This run uses the ASAP7 PDK with modified .lib files. The gates' delay, capacitance and power values were changed, so the results differ from those of the original ASAP7. The other PDK files (.lef, .gds, wire RC) are unchanged.

$ cat config.mk
export PLATFORM = asap7
export DESIGN_NAME = task_dispatcher
export DESIGN_NICKNAME = d
export VERILOG_FILES = /design/src/rtl/task_dispatcher.sv
export SDC_FILE = /design/constraint.sdc
export NUM_CORES = 1
export LEC_CHECK = 0
export BC_NLDM_LIB_FILES = /design/modified/asap7sc7p5t_AO_RVT_FF_nldm_211120.lib /design/modified/asap7sc7p5t_INVBUF_RVT_FF_nldm_220122.lib /design/modified/asap7sc7p5t_OA_RVT_FF_nldm_211120.lib /design/modified/asap7sc7p5t_SIMPLE_RVT_FF_nldm_211120.lib /design/modified/asap7sc7p5t_SEQ_RVT_FF_nldm_220123.lib
export BUFFER_PORTS_ARGS = -buffer_cell BUFx2_ASAP7_75t_R
export CORE_MARGIN = 0.5
export CORE_UTILIZATION = 25
export CORNER = BC
export DETAILED_ROUTE_END_ITERATION = 10
export PLACE_DENSITY_LB_ADDON = 0.3
export SYNTH_ARGS = -nofsm -noshare
export SYNTH_HDL_FRONTEND = slang
export SYNTH_SLANG_ARGS = --single-unit
$ cat constraint.sdc
# times in ps, capacitances in fF
create_clock -name CLK -period 1290 [get_ports CLK]
set_input_delay 129 -clock CLK [delete_from_list [all_inputs] [get_ports CLK]]
set_output_delay 129 -clock CLK [all_outputs]
set_load 3 [all_outputs]
$ cat src/rtl/task_dispatcher.sv
// Per-node op-bus source: picks the highest-priority ready task or a host command
// and drives the op word for a fixed hold window followed by a zero gap.
module task_dispatcher #(
  parameter int unsigned NUM_TASKS   = 4,
  parameter int unsigned HOLD_CYCLES = 4,
  parameter int unsigned GAP_CYCLES  = 2
) (
  input  logic                   CLK,
  input  logic                   RST_N,
  input  logic [8*NUM_TASKS-1:0] adv,
  input  logic                   exec_en,
  input  logic                   cmd_valid,
  output logic                   cmd_ready,
  input  logic [3:0]             cmd_task,
  input  logic [3:0]             cmd_op,
  input  logic [3:0]             cmd_arg,
  output logic [15:0]            op_word,
  output logic                   busy,
  output logic                   issue_pulse,
  output logic [3:0]             issued_task,
  output logic [15:0]            exec_count
);

  localparam logic [1:0] StIdle = 2'd0;
  localparam logic [1:0] StHold = 2'd1;
  localparam logic [1:0] StGap  = 2'd2;

  localparam int unsigned CntMax = (HOLD_CYCLES > GAP_CYCLES) ? HOLD_CYCLES : GAP_CYCLES;
  localparam int unsigned CntW   = $clog2(CntMax + 1);

  localparam logic [CntW-1:0] HoldLast = CntW'(HOLD_CYCLES - 1);
  localparam logic [CntW-1:0] GapLast  = CntW'(GAP_CYCLES - 1);
  localparam logic [CntW-1:0] CntOne   = CntW'(1);

  localparam logic [3:0] OpExecute = 4'b0111;

  logic [1:0]      state_q, state_d;
  logic [CntW-1:0] cnt_q, cnt_d;
  logic [15:0]     op_word_q, op_word_d;
  logic            busy_q, busy_d;
  logic            ready_q, ready_d;
  logic            issue_q, issue_d;
  logic [3:0]      issued_task_q, issued_task_d;
  logic [15:0]     exec_count_q;
  logic            exec_inc;

  logic       win_found;
  logic [3:0] win_prio;
  logic [3:0] win_id;

  // Strictly-greater compare keeps the lowest slot index on priority ties.
  always_comb begin
    win_found = 1'b0;
    win_prio  = 4'h0;
    win_id    = 4'h0;
    for (int i = 0; i < int'(NUM_TASKS); i++) begin
      if (adv[8*i +: 8] != 8'h00 && (!win_found || adv[8*i+4 +: 4] > win_prio)) begin
        win_found = 1'b1;
        win_prio  = adv[8*i+4 +: 4];
        win_id    = adv[8*i +: 4];
      end
    end
  end

  always_comb begin
    state_d       = state_q;
    cnt_d         = cnt_q;
    op_word_d     = op_word_q;
    busy_d        = busy_q;
    ready_d       = ready_q;
    issue_d       = 1'b0;
    issued_task_d = issued_task_q;
    exec_inc      = 1'b0;
    unique case (state_q)
      StIdle: begin
        if (cmd_valid) begin
          op_word_d     = {4'h0, cmd_task, cmd_op, cmd_arg};
          issued_task_d = cmd_task;
          state_d       = StHold;
          cnt_d         = '0;
          busy_d        = 1'b1;
          ready_d       = 1'b0;
          issue_d       = 1'b1;
        end else if (exec_en && win_found) begin
          op_word_d     = {4'h0, win_id, OpExecute, 4'h0};
          issued_task_d = win_id;
          state_d       = StHold;
          cnt_d         = '0;
          busy_d        = 1'b1;
          ready_d       = 1'b0;
          issue_d       = 1'b1;
          exec_inc      = 1'b1;
        end
      end
      StHold: begin
        if (cnt_q == HoldLast) begin
          state_d   = StGap;
          cnt_d     = '0;
          op_word_d = 16'h0000;
        end else begin
          cnt_d = cnt_q + CntOne;
        end
      end
      StGap: begin
        if (cnt_q == GapLast) begin
          state_d = StIdle;
          cnt_d   = '0;
          busy_d  = 1'b0;
          ready_d = 1'b1;
        end else begin
          cnt_d = cnt_q + CntOne;
        end
      end
      default: begin
        state_d   = StIdle;
        cnt_d     = '0;
        op_word_d = 16'h0000;
        busy_d    = 1'b0;
        ready_d   = 1'b1;
      end
    endcase
  end

  always_ff @(posedge CLK or negedge RST_N) begin
    if (!RST_N) begin
      state_q       <= StIdle;
      cnt_q         <= '0;
      op_word_q     <= 16'h0000;
      busy_q        <= 1'b0;
      ready_q       <= 1'b1;
      issue_q       <= 1'b0;
      issued_task_q <= 4'h0;
      exec_count_q  <= 16'h0000;
    end else begin
      state_q       <= state_d;
      cnt_q         <= cnt_d;
      op_word_q     <= op_word_d;
      busy_q        <= busy_d;
      ready_q       <= ready_d;
      issue_q       <= issue_d;
      issued_task_q <= issued_task_d;
      // Wraps naturally from 16'hFFFF to 0.
      if (exec_inc) exec_count_q <= exec_count_q + 16'd1;
    end
  end

  assign op_word     = op_word_q;
  assign busy        = busy_q;
  assign cmd_ready   = ready_q;
  assign issue_pulse = issue_q;
  assign issued_task = issued_task_q;
  assign exec_count  = exec_count_q;

endmodule

$ cat asap7_excerpts/config.mk
# From asap7/config.mk (excerpt)
# The design's config.mk overrides what is set with ?=.
export DONT_USE_CELLS          = *x1p*_ASAP7* *xp*_ASAP7*
export DONT_USE_CELLS          += SDF* ICG*
export MIN_ROUTING_LAYER       ?= M2
export MIN_CLK_ROUTING_LAYER   ?= M4
export MAX_ROUTING_LAYER       ?= M7
$ cat asap7_excerpts/tech.lef
# From asap7/lef/asap7_tech_1x_201209.lef (excerpt)
LAYER M2
  TYPE ROUTING ;
  DIRECTION HORIZONTAL ;
  WIDTH 0.018 ;
  PITCH 0.045 0.036 ;
END M2
LAYER M3
  TYPE ROUTING ;
  DIRECTION VERTICAL ;
  PITCH 0.036 ;
  WIDTH 0.018 ;
END M3
LAYER M4
  TYPE ROUTING ;
  DIRECTION HORIZONTAL ;
  PITCH 0.048 ;
  WIDTH 0.024 ;
END M4
LAYER M5
  TYPE ROUTING ;
  DIRECTION VERTICAL ;
  PITCH 0.048 ;
  WIDTH 0.024 ;
END M5
LAYER M6
  TYPE ROUTING ;
  DIRECTION HORIZONTAL ;
  PITCH 0.064 ;
  WIDTH 0.032 ;
END M6
LAYER M7
  TYPE ROUTING ;
  DIRECTION VERTICAL ;
  PITCH 0.064 ;
  WIDTH 0.032 ;
  TYPE ROUTING ;
  DIRECTION VERTICAL ;
END M7
# From asap7/lef/asap7sc7p5t_28_R_1x_220121a.lef (excerpt)
SITE asap7sc7p5t
  CLASS CORE ;
  SIZE 0.054 BY 0.270 ;
END asap7sc7p5t
$ cat asap7_excerpts/setRC.tcl
# From asap7/setRC.tcl (excerpt)
# kohm/um and fF/um, for estimates until the routed wires are extracted.
set_layer_rc -layer M2 -resistance 4.62311E-02 -capacitance 1.84542E-01
set_layer_rc -layer M3 -resistance 3.63251E-02 -capacitance 1.53955E-01
set_layer_rc -layer M4 -resistance 2.03083E-02 -capacitance 1.89434E-01
set_layer_rc -layer M5 -resistance 1.93005E-02 -capacitance 1.71593E-01
set_layer_rc -layer M6 -resistance 1.18619E-02 -capacitance 1.76146E-01
set_layer_rc -layer M7 -resistance 1.25311E-02 -capacitance 1.47030E-01
set_wire_rc -signal -resistance 3.23151E-02 -capacitance 1.73323E-01
set_wire_rc -clock -resistance 5.13971E-02 -capacitance 1.44549E-01
$ cat asap7_excerpts/modified/cells.lib
/* Modified .lib (not the original ASAP7 values) */
/* Excerpt of the modified library that the flow read. Cells: for some kinds of gate, the type with
   the most instances after synthesis of run 1. Some cells of the worst setup path after synthesis
   of run 1 are included. Delay tables are given for some arcs of that path, cut to the rows and
   columns near its slews and loads. Of an arc's conditions, only those that set its delay on the
   path are kept. The other tables are samples, cut to their first index points. All files have the
   units and conditions of the first. Everything else is left out. */
/* /design/modified/asap7sc7p5t_AO_RVT_FF_nldm_211120.lib (modified) */
library (asap7sc7p5t_AO_RVT_FF_nldm_211120) {
  delay_model : table_lookup;
  capacitive_load_unit (1,ff);
  leakage_power_unit : "1pW";
  time_unit : "1ps";
  voltage_unit : "1V";
  input_threshold_pct_fall : 50;
  input_threshold_pct_rise : 50;
  nom_voltage : 0.77;
  output_threshold_pct_fall : 50;
  output_threshold_pct_rise : 50;
  slew_lower_threshold_pct_fall : 10;
  slew_lower_threshold_pct_rise : 10;
  slew_upper_threshold_pct_fall : 90;
  slew_upper_threshold_pct_rise : 90;
  lu_table_template (delay_template_7x7_x1) {
    variable_1 : input_net_transition;
    variable_2 : total_output_net_capacitance;
  }
  cell (AO21x1_ASAP7_75t_R) {
    area : 0.08748;
    leakage_power () {
      value : 136.965;
    }
    pin (Y) {
      direction : output;
      function : "(A1 * A2) + (B)";
      max_capacitance : 46.08;
    }
    pin (A1) {
      direction : input;
      capacitance : 0.651008;
    }
    pin (A2) {
      direction : input;
      capacitance : 0.665882;
    }
    pin (B) {
      direction : input;
      capacitance : 0.666186;
    }
  }
  cell (AO32x1_ASAP7_75t_R) {
    area : 0.11664;
    pin (Y) {
      direction : output;
      function : "(A1 * A2 * A3) + (B1 * B2)";
      max_capacitance : 46.08;
      timing () {
        related_pin : "B2";
        timing_sense : positive_unate;
        timing_type : combinational;
        when : "(A1 * A2 * !A3 * B1)";
        cell_fall (delay_template_7x7_x1) {
          index_1 ("20, 40");
          index_2 ("1.44, 2.88");
          values ( \
            "38.8798, 44.6203", \
            "47.0307, 52.9723" \
          );
        }
      }
    }
    pin (A1) {
      direction : input;
      capacitance : 0.58373;
    }
    pin (A2) {
      direction : input;
      capacitance : 0.493224;
    }
    pin (A3) {
      direction : input;
      capacitance : 0.54332;
    }
    pin (B1) {
      direction : input;
      capacitance : 0.510204;
    }
    pin (B2) {
      direction : input;
      capacitance : 0.465243;
    }
  }
}
/* /design/modified/asap7sc7p5t_INVBUF_RVT_FF_nldm_220122.lib (modified) */
library (asap7sc7p5t_INVBUF_RVT_FF_nldm_211120) {
  lu_table_template (delay_template_7x7_x1) {
    variable_1 : input_net_transition;
    variable_2 : total_output_net_capacitance;
  }
  power_lut_template (power_template_7x7_x1) {
    variable_1 : input_transition_time;
    variable_2 : total_output_net_capacitance;
  }
  cell (BUFx2_ASAP7_75t_R) {
    area : 0.0729;
    leakage_power () {
      value : 132.207;
    }
    pin (Y) {
      direction : output;
      function : "A";
      max_capacitance : 92.16;
    }
    pin (A) {
      direction : input;
      capacitance : 0.784777;
    }
  }
  cell (BUFx6f_ASAP7_75t_R) {
    area : 0.1458;
    pin (Y) {
      direction : output;
      function : "A";
      max_capacitance : 184.32;
      timing () {
        related_pin : "A";
        timing_sense : positive_unate;
        timing_type : combinational;
        cell_fall (delay_template_7x7_x1) {
          index_1 ("10, 20, 40");
          index_2 ("5.76, 11.52");
          values ( \
            "17.2317, 20.4067", \
            "20.7974, 23.9142", \
            "25.9785, 29.2399" \
          );
        }
      }
    }
    pin (A) {
      direction : input;
      capacitance : 1.8131;
    }
  }
  cell (INVx1_ASAP7_75t_R) {
    area : 0.04374;
    leakage_power () {
      value : 54.4691;
    }
    pin (Y) {
      direction : output;
      function : "!A";
      max_capacitance : 46.08;
      timing () {
        related_pin : "A";
        timing_sense : negative_unate;
        timing_type : combinational;
        cell_rise (delay_template_7x7_x1) {
          index_1 ("5, 10, 20");
          index_2 ("0.72, 1.44");
          values ( \
            "6.33211, 8.73981", \
            "8.13408, 10.7901", \
            "10.6842, 14.2122" \
          );
        }
      }
      internal_power () {
        related_pin : "A";
        rise_power (power_template_7x7_x1) {
          index_1 ("5, 10, 20");
          index_2 ("0.72, 1.44");
          values ( \
            "0.121769, 0.125411", \
            "0.117243, 0.119434", \
            "0.118824, 0.11968" \
          );
        }
      }
    }
    pin (A) {
      direction : input;
      capacitance : 0.642693;
    }
  }
}
/* /design/modified/asap7sc7p5t_OA_RVT_FF_nldm_211120.lib (modified) */
library (asap7sc7p5t_OA_RVT_FF_nldm_211120) {
  lu_table_template (delay_template_7x7_x1) {
    variable_1 : input_net_transition;
    variable_2 : total_output_net_capacitance;
  }
  power_lut_template (power_template_7x7_x1) {
    variable_1 : input_transition_time;
    variable_2 : total_output_net_capacitance;
  }
  cell (OA211x2_ASAP7_75t_R) {
    area : 0.11664;
    pin (Y) {
      direction : output;
      function : "(A1 * B * C) + (A2 * B * C)";
      max_capacitance : 92.16;
      timing () {
        related_pin : "A2";
        timing_sense : positive_unate;
        timing_type : combinational;
        cell_fall (delay_template_7x7_x1) {
          index_1 ("10, 20, 40");
          index_2 ("1.44, 2.88, 5.76");
          values ( \
            "23.3219, 26.0802, 30.5863", \
            "26.3505, 29.1091, 33.5659", \
            "31.9323, 34.6682, 39.1482" \
          );
        }
      }
    }
    pin (A1) {
      direction : input;
      capacitance : 0.546578;
    }
    pin (A2) {
      direction : input;
      capacitance : 0.576123;
    }
    pin (B) {
      direction : input;
      capacitance : 0.441387;
    }
    pin (C) {
      direction : input;
      capacitance : 0.451734;
    }
  }
  cell (OA21x2_ASAP7_75t_R) {
    area : 0.10206;
    leakage_power () {
      value : 125.497;
    }
    pin (Y) {
      direction : output;
      function : "(A1 * B) + (A2 * B)";
      max_capacitance : 92.16;
      internal_power () {
        related_pin : "B";
        when : "(!A1 * A2)";
        rise_power (power_template_7x7_x1) {
          index_1 ("5, 10");
          index_2 ("1.44, 2.88");
          values ( \
            "0.260898, 0.272972", \
            "0.253809, 0.265081" \
          );
        }
      }
    }
    pin (A1) {
      direction : input;
      capacitance : 0.624541;
    }
    pin (A2) {
      direction : input;
      capacitance : 0.654975;
    }
    pin (B) {
      direction : input;
      capacitance : 0.642684;
    }
  }
}
/* /design/modified/asap7sc7p5t_SIMPLE_RVT_FF_nldm_211120.lib (modified) */
library (asap7sc7p5t_SIMPLE_RVT_FF_nldm_250407) {
  lu_table_template (delay_template_7x7) {
    variable_1 : input_net_transition;
    variable_2 : total_output_net_capacitance;
  }
  cell (AND2x2_ASAP7_75t_R) {
    area : 0.08748;
    cell_leakage_power : 153.534;
    leakage_power () {
      value : 153.534;
    }
    pin (Y) {
      direction : output;
      function : "(A * B)";
      max_capacitance : 92.16;
      timing () {
        related_pin : "A";
        timing_sense : positive_unate;
        timing_type : combinational;
        cell_rise (delay_template_7x7) {
          index_1 ("5, 10");
          index_2 ("1.44, 2.88, 5.76");
          values ( \
            "17.7384, 20.7757, 26.0151", \
            "18.9223, 21.9568, 27.1893" \
          );
        }
      }
    }
    pin (A) {
      direction : input;
      capacitance : 0.639046;
    }
    pin (B) {
      direction : input;
      capacitance : 0.652022;
    }
  }
  cell (MAJx2_ASAP7_75t_R) {
    area : 0.13122;
    cell_leakage_power : 207.841;
    leakage_power () {
      value : 207.841;
    }
    pin (Y) {
      direction : output;
      function : "(A * B) + (A * C) + (B * C)";
      max_capacitance : 92.16;
      timing () {
        related_pin : "A";
        timing_sense : positive_unate;
        timing_type : combinational;
        cell_rise (delay_template_7x7) {
          index_1 ("5, 10, 20");
          index_2 ("1.44, 2.88");
          values ( \
            "17.0807, 19.7233", \
            "18.5652, 21.2038", \
            "21.5018, 24.1325" \
          );
        }
      }
    }
    pin (A) {
      direction : input;
      capacitance : 0.937326;
    }
    pin (B) {
      direction : input;
      capacitance : 1.77599;
    }
    pin (C) {
      direction : input;
      capacitance : 1.52943;
    }
  }
  cell (NAND2x1_ASAP7_75t_R) {
    area : 0.08748;
    cell_leakage_power : 128.52;
    leakage_power () {
      value : 128.52;
    }
    pin (Y) {
      direction : output;
      function : "(!A) + (!B)";
      max_capacitance : 46.08;
      timing () {
        related_pin : "A";
        timing_sense : negative_unate;
        timing_type : combinational;
        cell_rise (delay_template_7x7) {
          index_1 ("5, 10, 20");
          index_2 ("0.72, 1.44, 2.88");
          values ( \
            "7.44474, 9.36691, 13.1033", \
            "9.01822, 10.9519, 14.7137", \
            "11.8025, 14.1033, 18.0134" \
          );
        }
      }
    }
    pin (A) {
      direction : input;
      capacitance : 1.0574;
    }
    pin (B) {
      direction : input;
      capacitance : 1.05894;
    }
  }
  cell (NOR2x1_ASAP7_75t_R) {
    area : 0.08748;
    cell_leakage_power : 43.1205;
    leakage_power () {
      value : 43.1205;
    }
    pin (Y) {
      direction : output;
      function : "(!A * !B)";
      max_capacitance : 46.08;
      timing () {
        related_pin : "A";
        timing_sense : negative_unate;
        timing_type : combinational;
        cell_rise (delay_template_7x7) {
          index_1 ("5, 10, 20");
          index_2 ("0.72, 1.44, 2.88");
          values ( \
            "7.68816, 9.82867, 14.0152", \
            "9.06912, 11.278, 15.4855", \
            "10.8482, 13.4818, 18.157" \
          );
        }
      }
    }
    pin (A) {
      direction : input;
      capacitance : 1.1766;
    }
    pin (B) {
      direction : input;
      capacitance : 1.19253;
    }
  }
  cell (OR4x1_ASAP7_75t_R) {
    area : 0.10206;
    cell_leakage_power : 75.1191;
    leakage_power () {
      value : 75.1191;
    }
    pin (Y) {
      direction : output;
      function : "(A) + (B) + (C) + (D)";
      max_capacitance : 46.08;
      timing () {
        related_pin : "D";
        timing_sense : positive_unate;
        timing_type : combinational;
        cell_fall (delay_template_7x7) {
          index_1 ("5, 10, 20");
          index_2 ("0.72, 1.44, 2.88, 5.76");
          values ( \
            "36.6875, 40.8313, 47.6094, 59.0194", \
            "37.8323, 41.9731, 48.744, 60.153", \
            "40.0012, 44.1534, 50.924, 62.3123" \
          );
        }
      }
    }
    pin (A) {
      direction : input;
      capacitance : 0.689777;
    }
    pin (B) {
      direction : input;
      capacitance : 0.644327;
    }
    pin (C) {
      direction : input;
      capacitance : 0.642951;
    }
    pin (D) {
      direction : input;
      capacitance : 0.661965;
    }
  }
  cell (OR5x1_ASAP7_75t_R) {
    area : 0.11664;
    pin (Y) {
      direction : output;
      function : "(A) + (B) + (C) + (D) + (E)";
      max_capacitance : 46.08;
      timing () {
        related_pin : "E";
        timing_sense : positive_unate;
        timing_type : combinational;
        cell_fall (delay_template_7x7) {
          index_1 ("5, 10, 20, 40, 80");
          index_2 ("1.44, 2.88");
          values ( \
            "49.9441, 57.3624", \
            "51.136, 58.57", \
            "53.2339, 60.6576", \
            "56.6791, 64.1104", \
            "61.1571, 68.8114" \
          );
        }
      }
    }
    pin (A) {
      direction : input;
      capacitance : 0.595707;
    }
    pin (B) {
      direction : input;
      capacitance : 0.548602;
    }
    pin (C) {
      direction : input;
      capacitance : 0.546498;
    }
    pin (D) {
      direction : input;
      capacitance : 0.546924;
    }
    pin (E) {
      direction : input;
      capacitance : 0.589731;
    }
  }
  cell (TIEHIx1_ASAP7_75t_R) {
    area : 0.04374;
    cell_leakage_power : 0.830252;
    leakage_power () {
      value : 0.830252;
    }
    pin (H) {
      direction : output;
      function : "1";
    }
  }
  cell (XNOR2x1_ASAP7_75t_R) {
    area : 0.17496;
    pin (Y) {
      direction : output;
      function : "(A * B) + (!A * !B)";
      max_capacitance : 46.08;
      timing () {
        related_pin : "B";
        timing_sense : non_unate;
        timing_type : combinational;
        cell_rise (delay_template_7x7) {
          index_1 ("20, 40");
          index_2 ("0.72, 1.44, 2.88");
          values ( \
            "11.2165, 13.6253, 17.9567", \
            "14.0674, 16.9528, 22.001" \
          );
        }
      }
    }
    pin (A) {
      direction : input;
      capacitance : 2.3369;
    }
    pin (B) {
      direction : input;
      capacitance : 2.36194;
    }
  }
  cell (XNOR2x2_ASAP7_75t_R) {
    area : 0.16038;
    cell_leakage_power : 262.421;
    leakage_power () {
      value : 262.421;
    }
    pin (Y) {
      direction : output;
      function : "(A * B) + (!A * !B)";
      max_capacitance : 92.16;
    }
    pin (A) {
      direction : input;
      capacitance : 1.50431;
    }
    pin (B) {
      direction : input;
      capacitance : 1.40993;
    }
  }
}
/* /design/modified/asap7sc7p5t_SEQ_RVT_FF_nldm_220123.lib (modified) */
library (asap7sc7p5t_SEQ_RVT_FF_nldm_220123) {
  lu_table_template (delay_template_7x7) {
    variable_1 : input_net_transition;
    variable_2 : total_output_net_capacitance;
  }
  power_lut_template (passive_power_template_7x1) {
    variable_1 : input_transition_time;
  }
  cell (DFFASRHQNx1_ASAP7_75t_R) {
    area : 0.37908;
    leakage_power () {
      value : 240.245;
    }
    pin (QN) {
      direction : output;
      function : "IQN";
      max_capacitance : 46.08;
      timing () {
        related_pin : "CLK";
        timing_sense : non_unate;
        timing_type : rising_edge;
        cell_rise (delay_template_7x7) {
          index_1 ("5, 10, 20");
          index_2 ("0.72, 1.44");
          values ( \
            "52.8298, 57.8804", \
            "54.9964, 60.0614", \
            "58.8685, 63.9342" \
          );
        }
      }
    }
    pin (CLK) {
      direction : input;
      capacitance : 0.493089;
      internal_power () {
        when : "(!D * !RESETN * !SETN * !QN)";
        rise_power (passive_power_template_7x1) {
          index_1 ("5, 10");
          values ( \
            "0.311085, 0.306584" \
          );
        }
      }
    }
    pin (D) {
      direction : input;
      capacitance : 0.61096;
    }
    pin (RESETN) {
      direction : input;
      capacitance : 0.786851;
    }
    pin (SETN) {
      direction : input;
      capacitance : 1.14117;
    }
    ff (IQN,IQNN) {
      clear : "!SETN";
      clocked_on : "CLK";
      next_state : "!D";
      preset : "!RESETN";
    }
  }
}
# results with the modified .lib
## Word level (Yosys, flattened, before mapping)

Cells that the tools add are included.

| word-level totals | value |
|---|---|
| register bits | 44 |
| bits of input ports | 48 |
| logic and storage cells | 82 |

| operators by class | value |
|---|---|
| $add $sub $neg | 2 |
| magnitude comparators | 3 |
| equal/unequal tests | 7 |
| multiplexer cells | 40 |
| bitwise gates (word level) | 2 |
| reduce and logical (&&, ||, !) cells | 20 |

Operators by type and width:

| operator | count |
|---|---|
| $mux W16 | 3 |
| $pmux W16 S3 | 1 |
| $mux W4 | 9 |
| $reduce_bool A8 Y1 | 4 |
| $add A16 B1 Y16 const B | 1 |
| $mux W1 | 15 |
| $gt A4 B4 Y1 | 3 |
| $mux W3 | 4 |
| $pmux W3 S3 | 1 |
| $reduce_and A3 Y1 | 3 |
| $mux W2 | 4 |
| $pmux W1 S3 | 2 |
| $pmux W2 S3 | 1 |
| $logic_and A1 B1 Y1 | 4 |
| $ne A2 B2 Y1 const B | 2 |
| $add A3 B1 Y3 const B | 1 |
| $eq A3 B1 Y1 const B | 1 |
| $eq A3 B2 Y1 const B | 1 |
| $logic_not A1 Y1 | 3 |
| $logic_or A1 B1 Y1 | 3 |
| $ne A3 B3 Y1 const B | 1 |
| $eq A2 B1 Y1 const B | 1 |
| $eq A2 B2 Y1 const B | 1 |
| $logic_not A2 Y1 | 1 |
| 3 further kinds | 4 |

## Depth between registers and ports, before layout

Gate-level depths: netlist of run 1.

| depth | value |
|---|---|
| depth after elaboration | 18 |
| gate-level depth with buffers | 13 |
| depth with buffers taken out | 11 |

## Worst setup path before layout of run 1

Ideal clock, no wire load.

| path | value |
|---|---|
| path kind | input to register |
| start | input adv[14] |
| end | register exec_count_q[15] (netlist: exec_count[15]) |
| setup time | 22.4 ps |
| arrival time | 605.4 ps |
| required time | 1267.6 ps |
| setup slack | 662.2 ps |
| stages on the path | 13 |
| buffers on the path | 2 |
| cell sequence | OR4x1 OR5x1 AO32x1 BUFx6f AO22x2 OR4x1 OA211x2 AO21x2 OR5x1 BUFx6f OR3x2 OR5x1 XNOR2x1 |

| on the way | value |
|---|---|
| word-level cells in the longest chain between the ends | 16 |
| elaborated cells on any way between the ends | 21 |

Ends and longest elaborated chain:

| what | RTL line | source |
|---|---|---|
| start: declaration | 10 | `input logic [8*NUM_TASKS-1:0] adv,` |
| $gt A4 B4 Y1 | 57 | `if (adv[8*i +: 8] != 8'h00 && (!win_found \|\| adv[8*i+4 +: 4] > win_prio)) begin` |
| $logic_or A1 B1 Y1 | 57 |  |
| $logic_and A1 B1 Y1 | 57 |  |
| $mux W4 / $mux W1 (equally long branches) | 57 |  |
| $gt A4 B4 Y1 / $logic_not A1 Y1 (equally long branches) | 57 |  |
| $logic_or A1 B1 Y1 | 57 |  |
| $logic_and A1 B1 Y1 | 57 |  |
| $mux W4 / $mux W1 (equally long branches) | 57 |  |
| $gt A4 B4 Y1 / $logic_not A1 Y1 (equally long branches) | 57 |  |
| $logic_or A1 B1 Y1 | 57 |  |
| $logic_and A1 B1 Y1 | 57 |  |
| $mux W1 (*) | 57 |  |
| $logic_and A1 B1 Y1 (*) | 84 | `end else if (exec_en && win_found) begin` |
| $mux W1 (*) | 84 |  |
| $mux W1 (*) | 76 | `if (cmd_valid) begin` |
| $mux W1 (*) | 74 | `unique case (state_q)` |
| end signal: assignment | 143 | `if (exec_inc) exec_count_q <= exec_count_q + 16'd1;` |
| end: declaration | 44 | `logic [15:0] exec_count_q;` |

Every way passes the cells marked *; elsewhere a longest branch is shown, timed or not.
A chain may end at the register's enable or synchronous reset.

## Worst setup path after layout of run 1

Same ends and word-level chain as after synthesis.

## Cells and area after synthesis of run 1, for the excerpt's cell types

Instances and area:

| cell | count | area (µm²) |
|---|---|---|
| INVx1 | 55 | 2.406 |
| DFFASRHQNx1 | 40 | 15.163 |
| OA21x2 | 21 | 2.143 |
| AO21x1 | 21 | 1.837 |
| NOR2x1 | 17 | 1.487 |
| AO32x1 | 14 | 1.633 |
| AND2x2 | 11 | 0.962 |
| OR4x1 | 10 | 1.021 |
| XNOR2x2 | 9 | 1.443 |
| NAND2x1 | 9 | 0.787 |
| BUFx2 | 7 | 0.510 |
| OR5x1 | 5 | 0.583 |
| OA211x2 | 3 | 0.350 |
| XNOR2x1 | 2 | 0.350 |
| BUFx6f | 2 | 0.292 |
| MAJx2 | 1 | 0.131 |
| TIEHIx1 | 1 | 0.044 |
| other types (24) | 67 | 8.150 |
| total | 295 | 39.293 |

## Worst setup path after synthesis of run 1, arc by arc

Ideal clock, no wire load.

| launch | value |
|---|---|
| path kind | input to register |
| input arrival | 129.0 ps |

Arcs:

| cell | arc | edges | input slew (ps) | fanout | output load (fF) | cell delay (ps) | output arrival (ps) |
|---|---|---|---|---|---|---|---|
| OR4x1 | D to Y | fall to fall | 0.0 | 1 | 0.59 | 34.8 | 163.8 |
| OR5x1 | E to Y | fall to fall | 13.3 | 2 | 1.76 | 53.5 | 217.3 |
| AO32x1 | B2 to Y | fall to fall | 24.4 | 1 | 1.81 | 42.2 | 259.4 |
| BUFx6f | A to Y | fall to fall | 19.5 | 9 | 8.22 | 21.9 | 281.4 |
| AO22x2 | A1 to Y | fall to fall | 12.3 | 1 | 0.66 | 27.3 | 308.7 |
| OR4x1 | D to Y | fall to fall | 9.2 | 4 | 2.90 | 48.6 | 357.4 |
| OA211x2 | A2 to Y | fall to fall | 29.9 | 1 | 0.67 | 27.7 | 385.0 |
| AO21x2 | A2 to Y | fall to fall | 9.2 | 5 | 3.58 | 29.6 | 414.7 |
| OR5x1 | E to Y | fall to fall | 18.5 | 1 | 1.81 | 54.8 | 469.5 |
| BUFx6f | A to Y | fall to fall | 24.9 | 10 | 8.61 | 23.6 | 493.1 |
| OR3x2 | B to Y | fall to fall | 12.9 | 4 | 3.18 | 41.8 | 534.9 |
| OR5x1 | E to Y | fall to fall | 21.9 | 1 | 2.36 | 58.3 | 593.2 |
| XNOR2x1 | B to Y | fall to rise | 29.3 | 1 | 0.61 | 12.1 | 605.4 |

| end of the path | value |
|---|---|
| arrival time | 605.4 ps |
| required time | 1267.6 ps |
| setup slack | 662.2 ps |

# results with the modified .lib
==> summary.md, run 1 <==
| Metric | Value |
|---|---|
| Status | `finished, final reports clean` |
| Wire length on M2 | `354 microns` |
| CTS buffer count | `5` |
| H-tree depth | `2` |
| CTS tree | `done` |
| Final setup vio count | `0` |
| Final std cells w/o fill | `508` |
| Synth warn | `1` |
| Final Hold Viols | `0` |
| DRT iter0 DRCs | `92` |
| Ant. Diodes | `0` |
| Drt first pass iters | `4` |
| Die area | `183 sq um` |
| Critical path launch point type | `input port` |
| Synthesis-to-layout area growth | `25.9%` |
| M3 wire len | `378 microns` |
| Largest net degree at the start of global routing | `41` |
| Area of the core | `155 sq um` |
| Fillcell total | `775` |
| Fmax | `1430 MHz` |
| Worst-Skew Late Latency | `49 ps` |
| Skew final | `2.55 ps` |
| Static Leak | `33.3 nW` |
| I/O pin cnt | `87` |
| Crit path DAT | `731 ps` |
| CP Capture Type | `register` |
| #FFs+latches synth | `40` |
| Final min period | `701 ps` |
| Post-Route WL | `871 microns` |
| PostCTS Resize Cnt | `0` |
| # nets final | `464` |
| Mean area per synthesized cell | `0.133 sq um` |
| First-pass GRT wire length | `1360 microns` |
| Final period utilization | `54.3%` |
| Post-Syn Instances | `295` |
| Total global routing overflow | `0` |
| Max-slew violation count | `0` |
| Req. time, crit path | `1321 ps` |
| Starting Density | `25.4%` |
| Vias in the first global route | `2927` |
| FF+latch area | `15.2 sq um` |
| CTS sink cnt | `40` |
| Clk buf depth | `2` |
| Clk pin slew, worst setup/hold paths | `18 ps` |
| Row count | `46` |
| Vias | `3126` |
| Max-slew headroom | `50.7%` |
| GRT Util Overall | `5.82%` |
| R2r setup slk | `937 ps` |
| M4 WL | `93 microns` |
| Worst Tran Pin Value | `158 ps` |
| Via-to-Cell Ratio | `6.15` |
| Antenna Nets Post-Route | `0` |
| Max FO, Critical Path | `18` |
| Power per cell area | `4720 nW/um^2` |
| CTS root buf | `BUFx4` |
| Inst Count DP | `501` |
| Die height | `13.5 microns` |
| WS Path Type | `in2reg` |
| Final core utilization | `31.9%` |
| Routability cong. | `0.554` |
| Hold crit path type | `reg2reg` |
| Post-synthesis cell area | `39.3 sq um` |
| Setup TNS | `0 ps` |
| Hold_buf cts | `0` |
| Share of layout cells above drive strength 1 | `37.5%` |
| DRC viols | `0` |
| Max VDD drop | `0.00113 V` |
| Dpl hpwl | `715 microns` |
| RSZ-0062 raised after global routing | `false` |
| I/O Buffers | `82` |
| Routed WL per cell | `1.71 microns` |
| Max-cap violations | `0` |
| Yosys cell types | `41` |
| Seq/Total Area, Yosys | `38.6%` |
| Multi-input combinational cell area | `20.7 sq um` |
| Postcts setup bufs | `0` |
| Die X | `13.5 microns` |
==> logic make-up (layout without fill, tap and decap cells) <==
kind of cell / after synthesis / count (layout) / share of synthesized area (%)
AND/OR/NAND/NOR: 86 / 86 / 21.5
flip-flops: 40 / 40 / 38.6
other: 2 / 44 / 0.223
adder cells (fa/ha/maj): 1 / 1 / 0.334
buffers and inverters: 65 / 144 / 8.61
AO/OA/AOI/OAI: 90 / 90 / 26.2
XOR/XNOR: 11 / 11 / 4.56
==> synth_stat cells (all sizes together) <==
master | number | area [sq um]
AND2 | 11 | 0.962
AND3 | 6 | 0.525
AND4 | 2 | 0.204
AO21 | 22 | 1.94
AO22 | 2 | 0.277
AO221 | 6 | 0.904
AO31 | 1 | 0.233
AO32 | 14 | 1.63
AOI21 | 5 | 0.583
AOI211 | 3 | 0.525
AOI22 | 2 | 0.292
BUF | 10 | 0.977
DFFASRHQN | 40 | 15.2
INV | 55 | 2.41
MAJ | 1 | 0.131
NAND2 | 9 | 0.787
NAND3 | 3 | 0.481
NOR2 | 17 | 1.49
NOR3 | 2 | 0.321
OA21 | 21 | 2.14
OA211 | 3 | 0.350
OA22 | 1 | 0.146
OA33 | 1 | 0.146
OAI21 | 7 | 0.816
OAI22 | 2 | 0.292
OR2 | 8 | 0.700
OR3 | 8 | 0.802
OR4 | 15 | 1.60
OR5 | 5 | 0.583
TIEHI | 1 | 0.0437
TIELO | 1 | 0.0437
XNOR2 | 11 | 1.79
==> metrics by stage <==
step	total power [W]	area [sq um]	hold WS [ps]	setup WS [ps]
floorplan	0.000173	41.1	56.1	662
global placement	0.000204	48.8	58.0	542
detailed placement	0.000205	48.8	58.6	537
CTS	0.000235	49.5	58.8	591
global route	0.000242	49.5	60.7	581
finish	0.000233	49.5	58.3	589
==> flip-flops by register name (all words and copies together), names as in the netlist <==
register     flops
exec_count      16
op_word         12
issue_pulse      1
busy             1
cnt_q            3
issued_task      4
state_q          2
cmd_ready        1
==> placed cells by master (no fill, tap or decap), drive strengths merged, types with 5 or more instances in the layout <==
| master | instances |
|---|---|
| OR3 | 8 |
| NAND2 | 9 |
| OR4 | 15 |
| NOR2 | 17 |
| INV | 56 |
| AND3 | 6 |
| OR5 | 5 |
| DFFASRHQN | 40 |
| AO32 | 14 |
| OAI21 | 7 |
| TIEHI | 40 |
| OA21 | 21 |
| BUF | 88 |
| AO221 | 6 |
| AND2 | 11 |
| AOI21 | 5 |
| AO21 | 22 |
| XNOR2 | 11 |
| OR2 | 8 |
==> per-layer routing <==
layer	vias to the layer above	share of wire [%]	GRT usage (%)
M5	0	5.2	2.49
M2	1687	41	14.0
M1	1227	-	-
M6	0	0	0
M4	32	11	1.90
M3	180	43	10.4
M7	-	0	0
==> path summary, 6_finish.rpt <==
path,start,end,cells past startpoint
min in group asynchronous,RST_N,cnt_q[1],1
worst max register to register,state_q[1],exec_count[15],5
worst min register to register,busy,busy,1
worst max-delay path,adv[14],exec_count[15],12
max in group asynchronous,RST_N,cmd_ready,1
worst min-delay path,busy,busy,1
==> report_power, final <==
part / internal, W / leakage [nW] / switching [W]
clock network: 0.0000155 / 0.738 / 0.0000148
registers: 0.0000605 / 5.76 / 0.0000102
logic: 0.0000657 / 26.8 / 0.0000666
total: 0.000142 / 33.3 / 0.0000916
==> critical path, cell delays in order <==
cell     delay, ps
BUFx2           20
OR4x1           40
OR5x1           54
AO32x1          95
AO22x2          52
OR4x1           51
OA211x2         29
AO21x2          31
OR5x1           88
OR3x2           63
OR5x1           59
XNOR2x1         13
==> layout make-up <==
| type | instances | area share (%) |
|---|---|---|
| clock buffers | 6 | 1.27 |
| inverters | 55 | 4.86 |
| tie cells | 44 | 3.89 |
| flip-flops and latches | 40 | 30.6 |
| clock inverters | 1 | 0.0884 |
| multi-input cells | 188 | 41.8 |
| repair buffers | 82 | 12.1 |
| well taps | 92 | 5.42 |
Note: power is estimated with default switching activity, not from simulation.
==> run 2: changes to the inputs <==
- ABC_AREA: unset -> 1
- clock period: 1290 -> 590 ps (I/O delays scaled with it)
# results with the modified .lib
==> run 2 against run 1 <==
  * Count of clock-buffer cells in the layout grew 1
  * Global-route usage fell by 0.21 points
  * Critical path depth rose by 10
  * Critical endpoint is now op_word[7]
  * Highest routed layer unchanged
  * Sequential power increased to 2.5 times the previous value
  * Final cell count grew 15%
==> summary.md, run 2 <==
| Metric | Value |
|---|---|
| Status | `finished, final reports clean` |
| Fillcell total | `869` |
| Skew final | `2.84 ps` |
| DRT iter0 DRCs | `30` |
| Worst path top cell family by delay | `simple AND/OR/NAND/NOR gates` |
| Area of the core | `171 sq um` |
| M3 wire len | `407 microns` |
| Antenna Nets Post-Route | `0` |
| Max-slew headroom | `53.2%` |
| Most frequent cell after synthesis | `INVx1` |
| Die height | `14.2 microns` |
| FF+latch area | `15.2 sq um` |
| Critical path launch point type | `input port` |
| Clk pin slew, worst setup/hold paths | `18 ps` |
| H-tree depth | `2` |
| Hold_buf cts | `0` |
| CTS tree | `done` |
| Dpl hpwl | `762 microns` |
| Total power | `0.000626 W` |
| #FFs+latches synth | `40` |
| Post-Route WL | `886 microns` |
| Ys flop type | `DFFASRHQNx1` |
| Max FFs per register | `16` |
| Post-synth ARST share | `100%` |
| WS Path Type | `in2reg` |
| # nets final | `538` |
| PostCTS Resize Cnt | `0` |
| M4 WL | `82 microns` |
| Synthesis-to-layout area growth | `24.6%` |
| Drt first pass iters | `4` |
| Clk buf depth | `2` |
| Buf+Inv Stages, Crit Path | `6` |
| Vias | `3190` |
| Total global routing overflow | `0` |
| Share of layout cells above drive strength 1 | `28.8%` |
| Worst path max stage delay | `46 ps` |
| Routability cong. | `0.529` |
| Setup WS pre-CTS | `123 ps` |
| Top Metal Used | `M5` |
| Via-to-Cell Ratio | `5.44` |
| Max-slew violation count | `0` |
| Synth area leader | `DFFASRHQNx1` |
| Top cells by count, synth | `INVx1 (85), NAND2x1 (72), DFFASRHQNx1 (40)` |
| RSZ-0062 raised after global routing | `false` |
| Worst Tran Pin Value | `150 ps` |
| Postcts setup bufs | `0` |
| Commonest non-fill, non-tap cells in the layout | `INVx1 (85), BUFx2 (82), NAND2x1 (72)` |
| Crit path DAT | `445 ps` |
| CP cell instances | `BUFx2 > INVx1 > NAND2x1 > NAND2x1 > INVx1 > OAI21x1 > NAND2x2 > NAND2x2 > NAND2x1 > NAND2x1 > NAND2x1 > NAND2x1 > INVx1 > OAI21x1 > NAND2x2 > INVx3 > NOR2x2 > AO21x2 > NAND2x2 > NAND3x1 > INVx1 > OAI22x1` |
| CP Capture Type | `register` |
| CTS buffer count | `5` |
| GRT Util Overall | `5.61%` |
| Most common cell after layout, fill and taps aside | `INVx1` |
| First-pass GRT wire length | `1450 microns` |
| Worst path slowest cell | `INVx1` |
| Hold crit path type | `in2reg` |
| Synth top area share | `34.7%` |
| Vias in the first global route | `3122` |
| Die X | `14.2 microns` |
| Synth warn | `1` |
| Wire length on M2 | `375 microns` |
| CTS sink cnt | `40` |
| Routed WL per cell | `1.51 microns` |
| Final Hold Viols | `0` |
| Max FO, Critical Path | `11` |
| I/O pin cnt | `87` |
| Seq/Total Area, Yosys | `34.7%` |
| Fmax | `2410 MHz` |
| Max-cap violations | `0` |
| Final min period | `415 ps` |
| Static Leak | `41.6 nW` |
| DRC viols | `0` |
| Power per cell area | `11500 nW/um^2` |
| Setup WS post-layout | `175 ps` |
| Post-synthesis cell area | `43.7 sq um` |
| Most frequent cell on the critical path | `NAND2x1` |
| Final period utilization | `70.4%` |
| Final setup vio count | `0` |
| Worst-Skew Late Latency | `50 ps` |
| Row count | `48` |
| Starting Density | `25.6%` |
| Die area | `202 sq um` |
| Largest net degree at the start of global routing | `41` |
| Max VDD drop | `0.00191 V` |
| Setup TNS | `0 ps` |
| I/O Buffers | `82` |
| Req. time, crit path | `620 ps` |
| Top cells by area, synth | `DFFASRHQNx1 (35%), NAND2x1 (14%), INVx1 (8.5%)` |
| CTS root buf | `BUFx4` |
| Mean area per synthesized cell | `0.119 sq um` |
| Post-Syn Instances | `367` |
| Yosys cell types | `27` |
| Multi-input combinational cell area | `23.7 sq um` |
| Ant. Diodes | `0` |
run 2: cell families after synthesis:
kind of cell / Yosys count / synth area share, %
simple gates: 143 / 32.2
buf+inv: 100 / 10.9
compound gates: 66 / 16.2
flops: 40 / 34.7
xor+xnor: 16 / 5.87
other cells: 2 / 0.200
run 2: worst paths after layout:
| check | from | cells after the start | slack, ps | end |
|---|---|---|---|---|
| worst max-delay path | adv[15] | 22 | 175 | op_word[7] |
| worst min-delay path | cmd_arg[0] | 3 | 17 | op_word[0] |
| worst max register to register | exec_count[1] | 13 | 241 | exec_count[11] |
| worst min register to register | op_word[1] | 1 | 51 | op_word[1] |
| max in group asynchronous | RST_N | 1 | 489 | cmd_ready |
| min in group asynchronous | RST_N | 1 | 25 | op_word[7] |
run 2: final cells by class:
type	count	share of cell area, %
tie	44	3.53
timing repair buffer	82	11.0
multi-input combinational	225	43.5
tap	96	5.14
clock buffer	7	1.36
sequential	40	27.8
inverter	92	7.65
run 2: metrics by stage:
stage	hold slack, ps	utilization [%]	instances	area (sq um)
detailed placement	51.5	31.5	579	53.7
global route	15.1	31.9	586	54.5
floorplan	22.1	-	409	45.5
global placement	51.2	31.5	579	53.7
finish	16.9	31.9	586	54.5
CTS	16.2	31.9	586	54.5
run 2: report_power, final:
group | total, W | leakage (nW) | internal, W | switching, W
clock | 0.0000736 | 0.876 | 0.0000417 | 0.0000319
combinational | 0.000376 | 35.1 | 0.000164 | 0.000211
sequential | 0.000177 | 5.65 | 0.000145 | 0.0000313
run 2: per-layer routing:
| metal | vias up | GRT usage (%) |
|---|---|---|
| M4 | 31 | 1.95 |
| M3 | 156 | 10.7 |
| M7 | - | 0 |
| M6 | 0 | 0 |
| M1 | 1314 | - |
| M2 | 1689 | 13.4 |
| M5 | 0 | 1.27 |
run 2: worst reg2reg max path, delay by kind of cell (launching register included):
kind,cells,stage delay (ps)
and+or+nand+nor,11,209
xor gates and xnor gates,1,29
AOI/OAI and AO/OA,1,18
DFF,1,75
==> run 3: changes to the inputs <==
- clock period: 590 -> 440 ps (I/O delays scaled with it)
# results with the modified .lib
==> run 3 against run 2 <==
  * Sequential power up 33%
  * Design area increased by 1.1%
  * Global-route usage about the same
  * Die area is the same
  * Clock power rose by 40%
  * Utilization rose by 0.36 points
  * Clock skew up 0.65 ps
  * Combinational power rose by 36%
  * Count of clock-buffer cells in the layout unchanged
  * Non-clock buffer count increased by 7
  * Via count is 1.4% higher
  * Critical path type unchanged
  * Critical endpoint is now exec_count[6]
  * Largest power group unchanged
==> summary.md, run 3 (same netlist as run 2, synthesis figures left out) <==
| Metric | Value |
|---|---|
| Critical path launch point type | `input port` |
| Largest net degree at the start of global routing | `41` |
| Total global routing overflow | `0` |
| Clock network power share | `12.1%` |
| Setup TNS | `0 ps` |
| CTS sink cnt | `40` |
| Hold crit path type | `in2async` |
| Area of the core | `171 sq um` |
| Die area | `202 sq um` |
| Vias | `3234` |
| Ant. Diodes | `0` |
| Commonest non-fill, non-tap cells in the layout | `BUFx2 (87), INVx1 (85), NAND2x1 (72)` |
| Row count | `48` |
| Max-slew headroom | `53.9%` |
| DRC viols | `0` |
| DRT iter0 DRCs | `43` |
| Final min period | `373 ps` |
| Final Hold Viols | `0` |
| # nets final | `545` |
| Final Cell Area | `55.1 sq um` |
| Sw frac | `43.8%` |
| RSZ-0062 raised after global routing | `false` |
| Vias in the first global route | `3128` |
| CP cell instances | `BUFx2 > INVx1 > NAND2x1 > NAND2x1 > INVx1 > OAI21x1 > NAND2x2 > NAND2x2 > NAND2x1 > NAND2x1 > NAND2x1 > NAND2x1 > INVx1 > OAI21x1 > NAND2x2 > INVx3 > NOR2x2 > AO21x2 > INVx2 > AND2x4 > INVx3 > AO21x1` |
| CTS root buf | `BUFx4` |
| Share of layout cells above drive strength 1 | `29.9%` |
| Via-to-Cell Ratio | `5.44` |
| Crit path DAT | `405 ps` |
| Synthesis-to-layout area growth | `26.1%` |
| Power per cell area | `15500 nW/um^2` |
| Final period utilization | `84.9%` |
| Logic pwr share | `60.1%` |
| Worst Tran Pin Value | `148 ps` |
| Fillcell total | `875` |
| Max FO, Critical Path | `12` |
| Final std cells w/o fill | `594` |
| H-tree depth | `2` |
| Status | `finished, final reports clean` |
| Power Internal | `0.000479 W` |
| CTS tree | `done` |
| Die height | `14.2 microns` |
| Starting Density | `25.6%` |
| PostCTS Resize Cnt | `0` |
| P_sw | `0.000373 W` |
| Final core utilization | `32.3%` |
| Inst Count DP | `581` |
| Clk buf depth | `2` |
| Worst path slowest cell | `AND2x4` |
| Reg power frac | `27.7%` |
| Worst path max stage delay | `34 ps` |
| Req. time, crit path | `471 ps` |
| First-pass GRT wire length | `1440 microns` |
| WS Path Type | `in2reg` |
| FF+latch area | `15.2 sq um` |
| Static Leak | `42.2 nW` |
| I/O Buffers | `82` |
| Instance area at placement | `53.9 sq um` |
| Routed WL per cell | `1.49 microns` |
| Antenna Nets Post-Route | `0` |
| Max-cap violations | `0` |
| Most frequent cell on the critical path | `NAND2x1` |
| CTS buffer count | `5` |
| Multi-input combinational cell area | `23.7 sq um` |
| Final setup vio count | `0` |
| Max VDD drop | `0.00251 V` |
| Clk pin slew, worst setup/hold paths | `20 ps` |
| Dpl hpwl | `747 microns` |
| Max FFs per register | `16` |
| I/O pin cnt | `87` |
| Fmax | `2680 MHz` |
| CP Capture Type | `register` |
| Skew final | `3.49 ps` |
| Most common cell after layout, fill and taps aside | `BUFx2` |
| Worst-Skew Late Latency | `51 ps` |
| Die X | `14.2 microns` |
| GRT Util Overall | `5.62%` |
| Drt first pass iters | `2` |
| Routability cong. | `0.532` |
| Max-slew violation count | `0` |
| Post-Route WL | `886 microns` |
==> run 3: cell types whose count changed in the layout (fill, tap and decap cells not counted), sizes merged <==
cell	previous run	this run
INV	92	93
BUF	89	96
==> run 3: final cells by class <==
class                   instances  share of cell area, %
clock buffers                   7                   1.35
clock inverters                 1                  0.132
inverters                      92                   7.57
multi-input cells             225                   43.0
flip-flops and latches         40                   27.5
well taps                      96                   5.08
tie cells                      44                   3.49
repair buffers                 89                   11.8
==> run 3: final timing paths <==
path | start | end | slack (ps) | cells after the start
setup / recovery | adv[15] | exec_count[6] | 67 | 22
hold / removal | RST_N | op_word[7] | 8 | 1
setup reg to reg | exec_count[1] | exec_count[14] | 94 | 14
hold reg to reg | op_word[1] | op_word[1] | 51 | 1
max in group asynchronous | RST_N | cmd_ready | 355 | 1
min in group CLK | cmd_arg[0] | op_word[0] | 15 | 4
==> run 3: per-stage QoR <==
stage | hold slack [ps] | worst slack, ps | total power (W)
CTS | 0.0218 | 69.2 | 0.000861
detailed placement | 51.4 | 15.6 | 0.000756
global placement | 51.1 | 22.7 | 0.000752
finish | 7.99 | 66.6 | 0.000852
global route | 11.4 | 46.8 | 0.000890
floorplan | 7.12 | 61.3 | 0.000628
==> run 3: critical path: cells and delay by family <==
family / cells / cell delay, ps
simple gates: 11 / 162
compound gates: 4 / 80
buf+inv: 7 / 112
==> run 3: per-layer routing <==
metal	routed length, microns	part of all wire [%]	track usage [%]	vias up
M2	371	42	13.7	1698
M5	22	2.5	1.38	0
M3	406	46	10.6	173
M7	0	0	0	-
M4	84	9.5	1.75	34
M6	0	0	0	0
M1	-	-	-	1329
==> run 3: power by group through the flow <==
stage	sequential (W)	clock, W	combinational [W]
after floorplan	0.000236	0	0.000392
final	0.000236	0.000103	0.000512
after global routing	0.000240	0.000109	0.000540
after global placement	0.000240	0	0.000512
after detailed placement	0.000241	0	0.000515
after CTS	0.000237	0.000106	0.000518
==> run 3: repair_timing <==
item	in CTS	in global routing
hold buffers	4	1
endpoints found under the hold margin	4	1
setup buffers	0	0
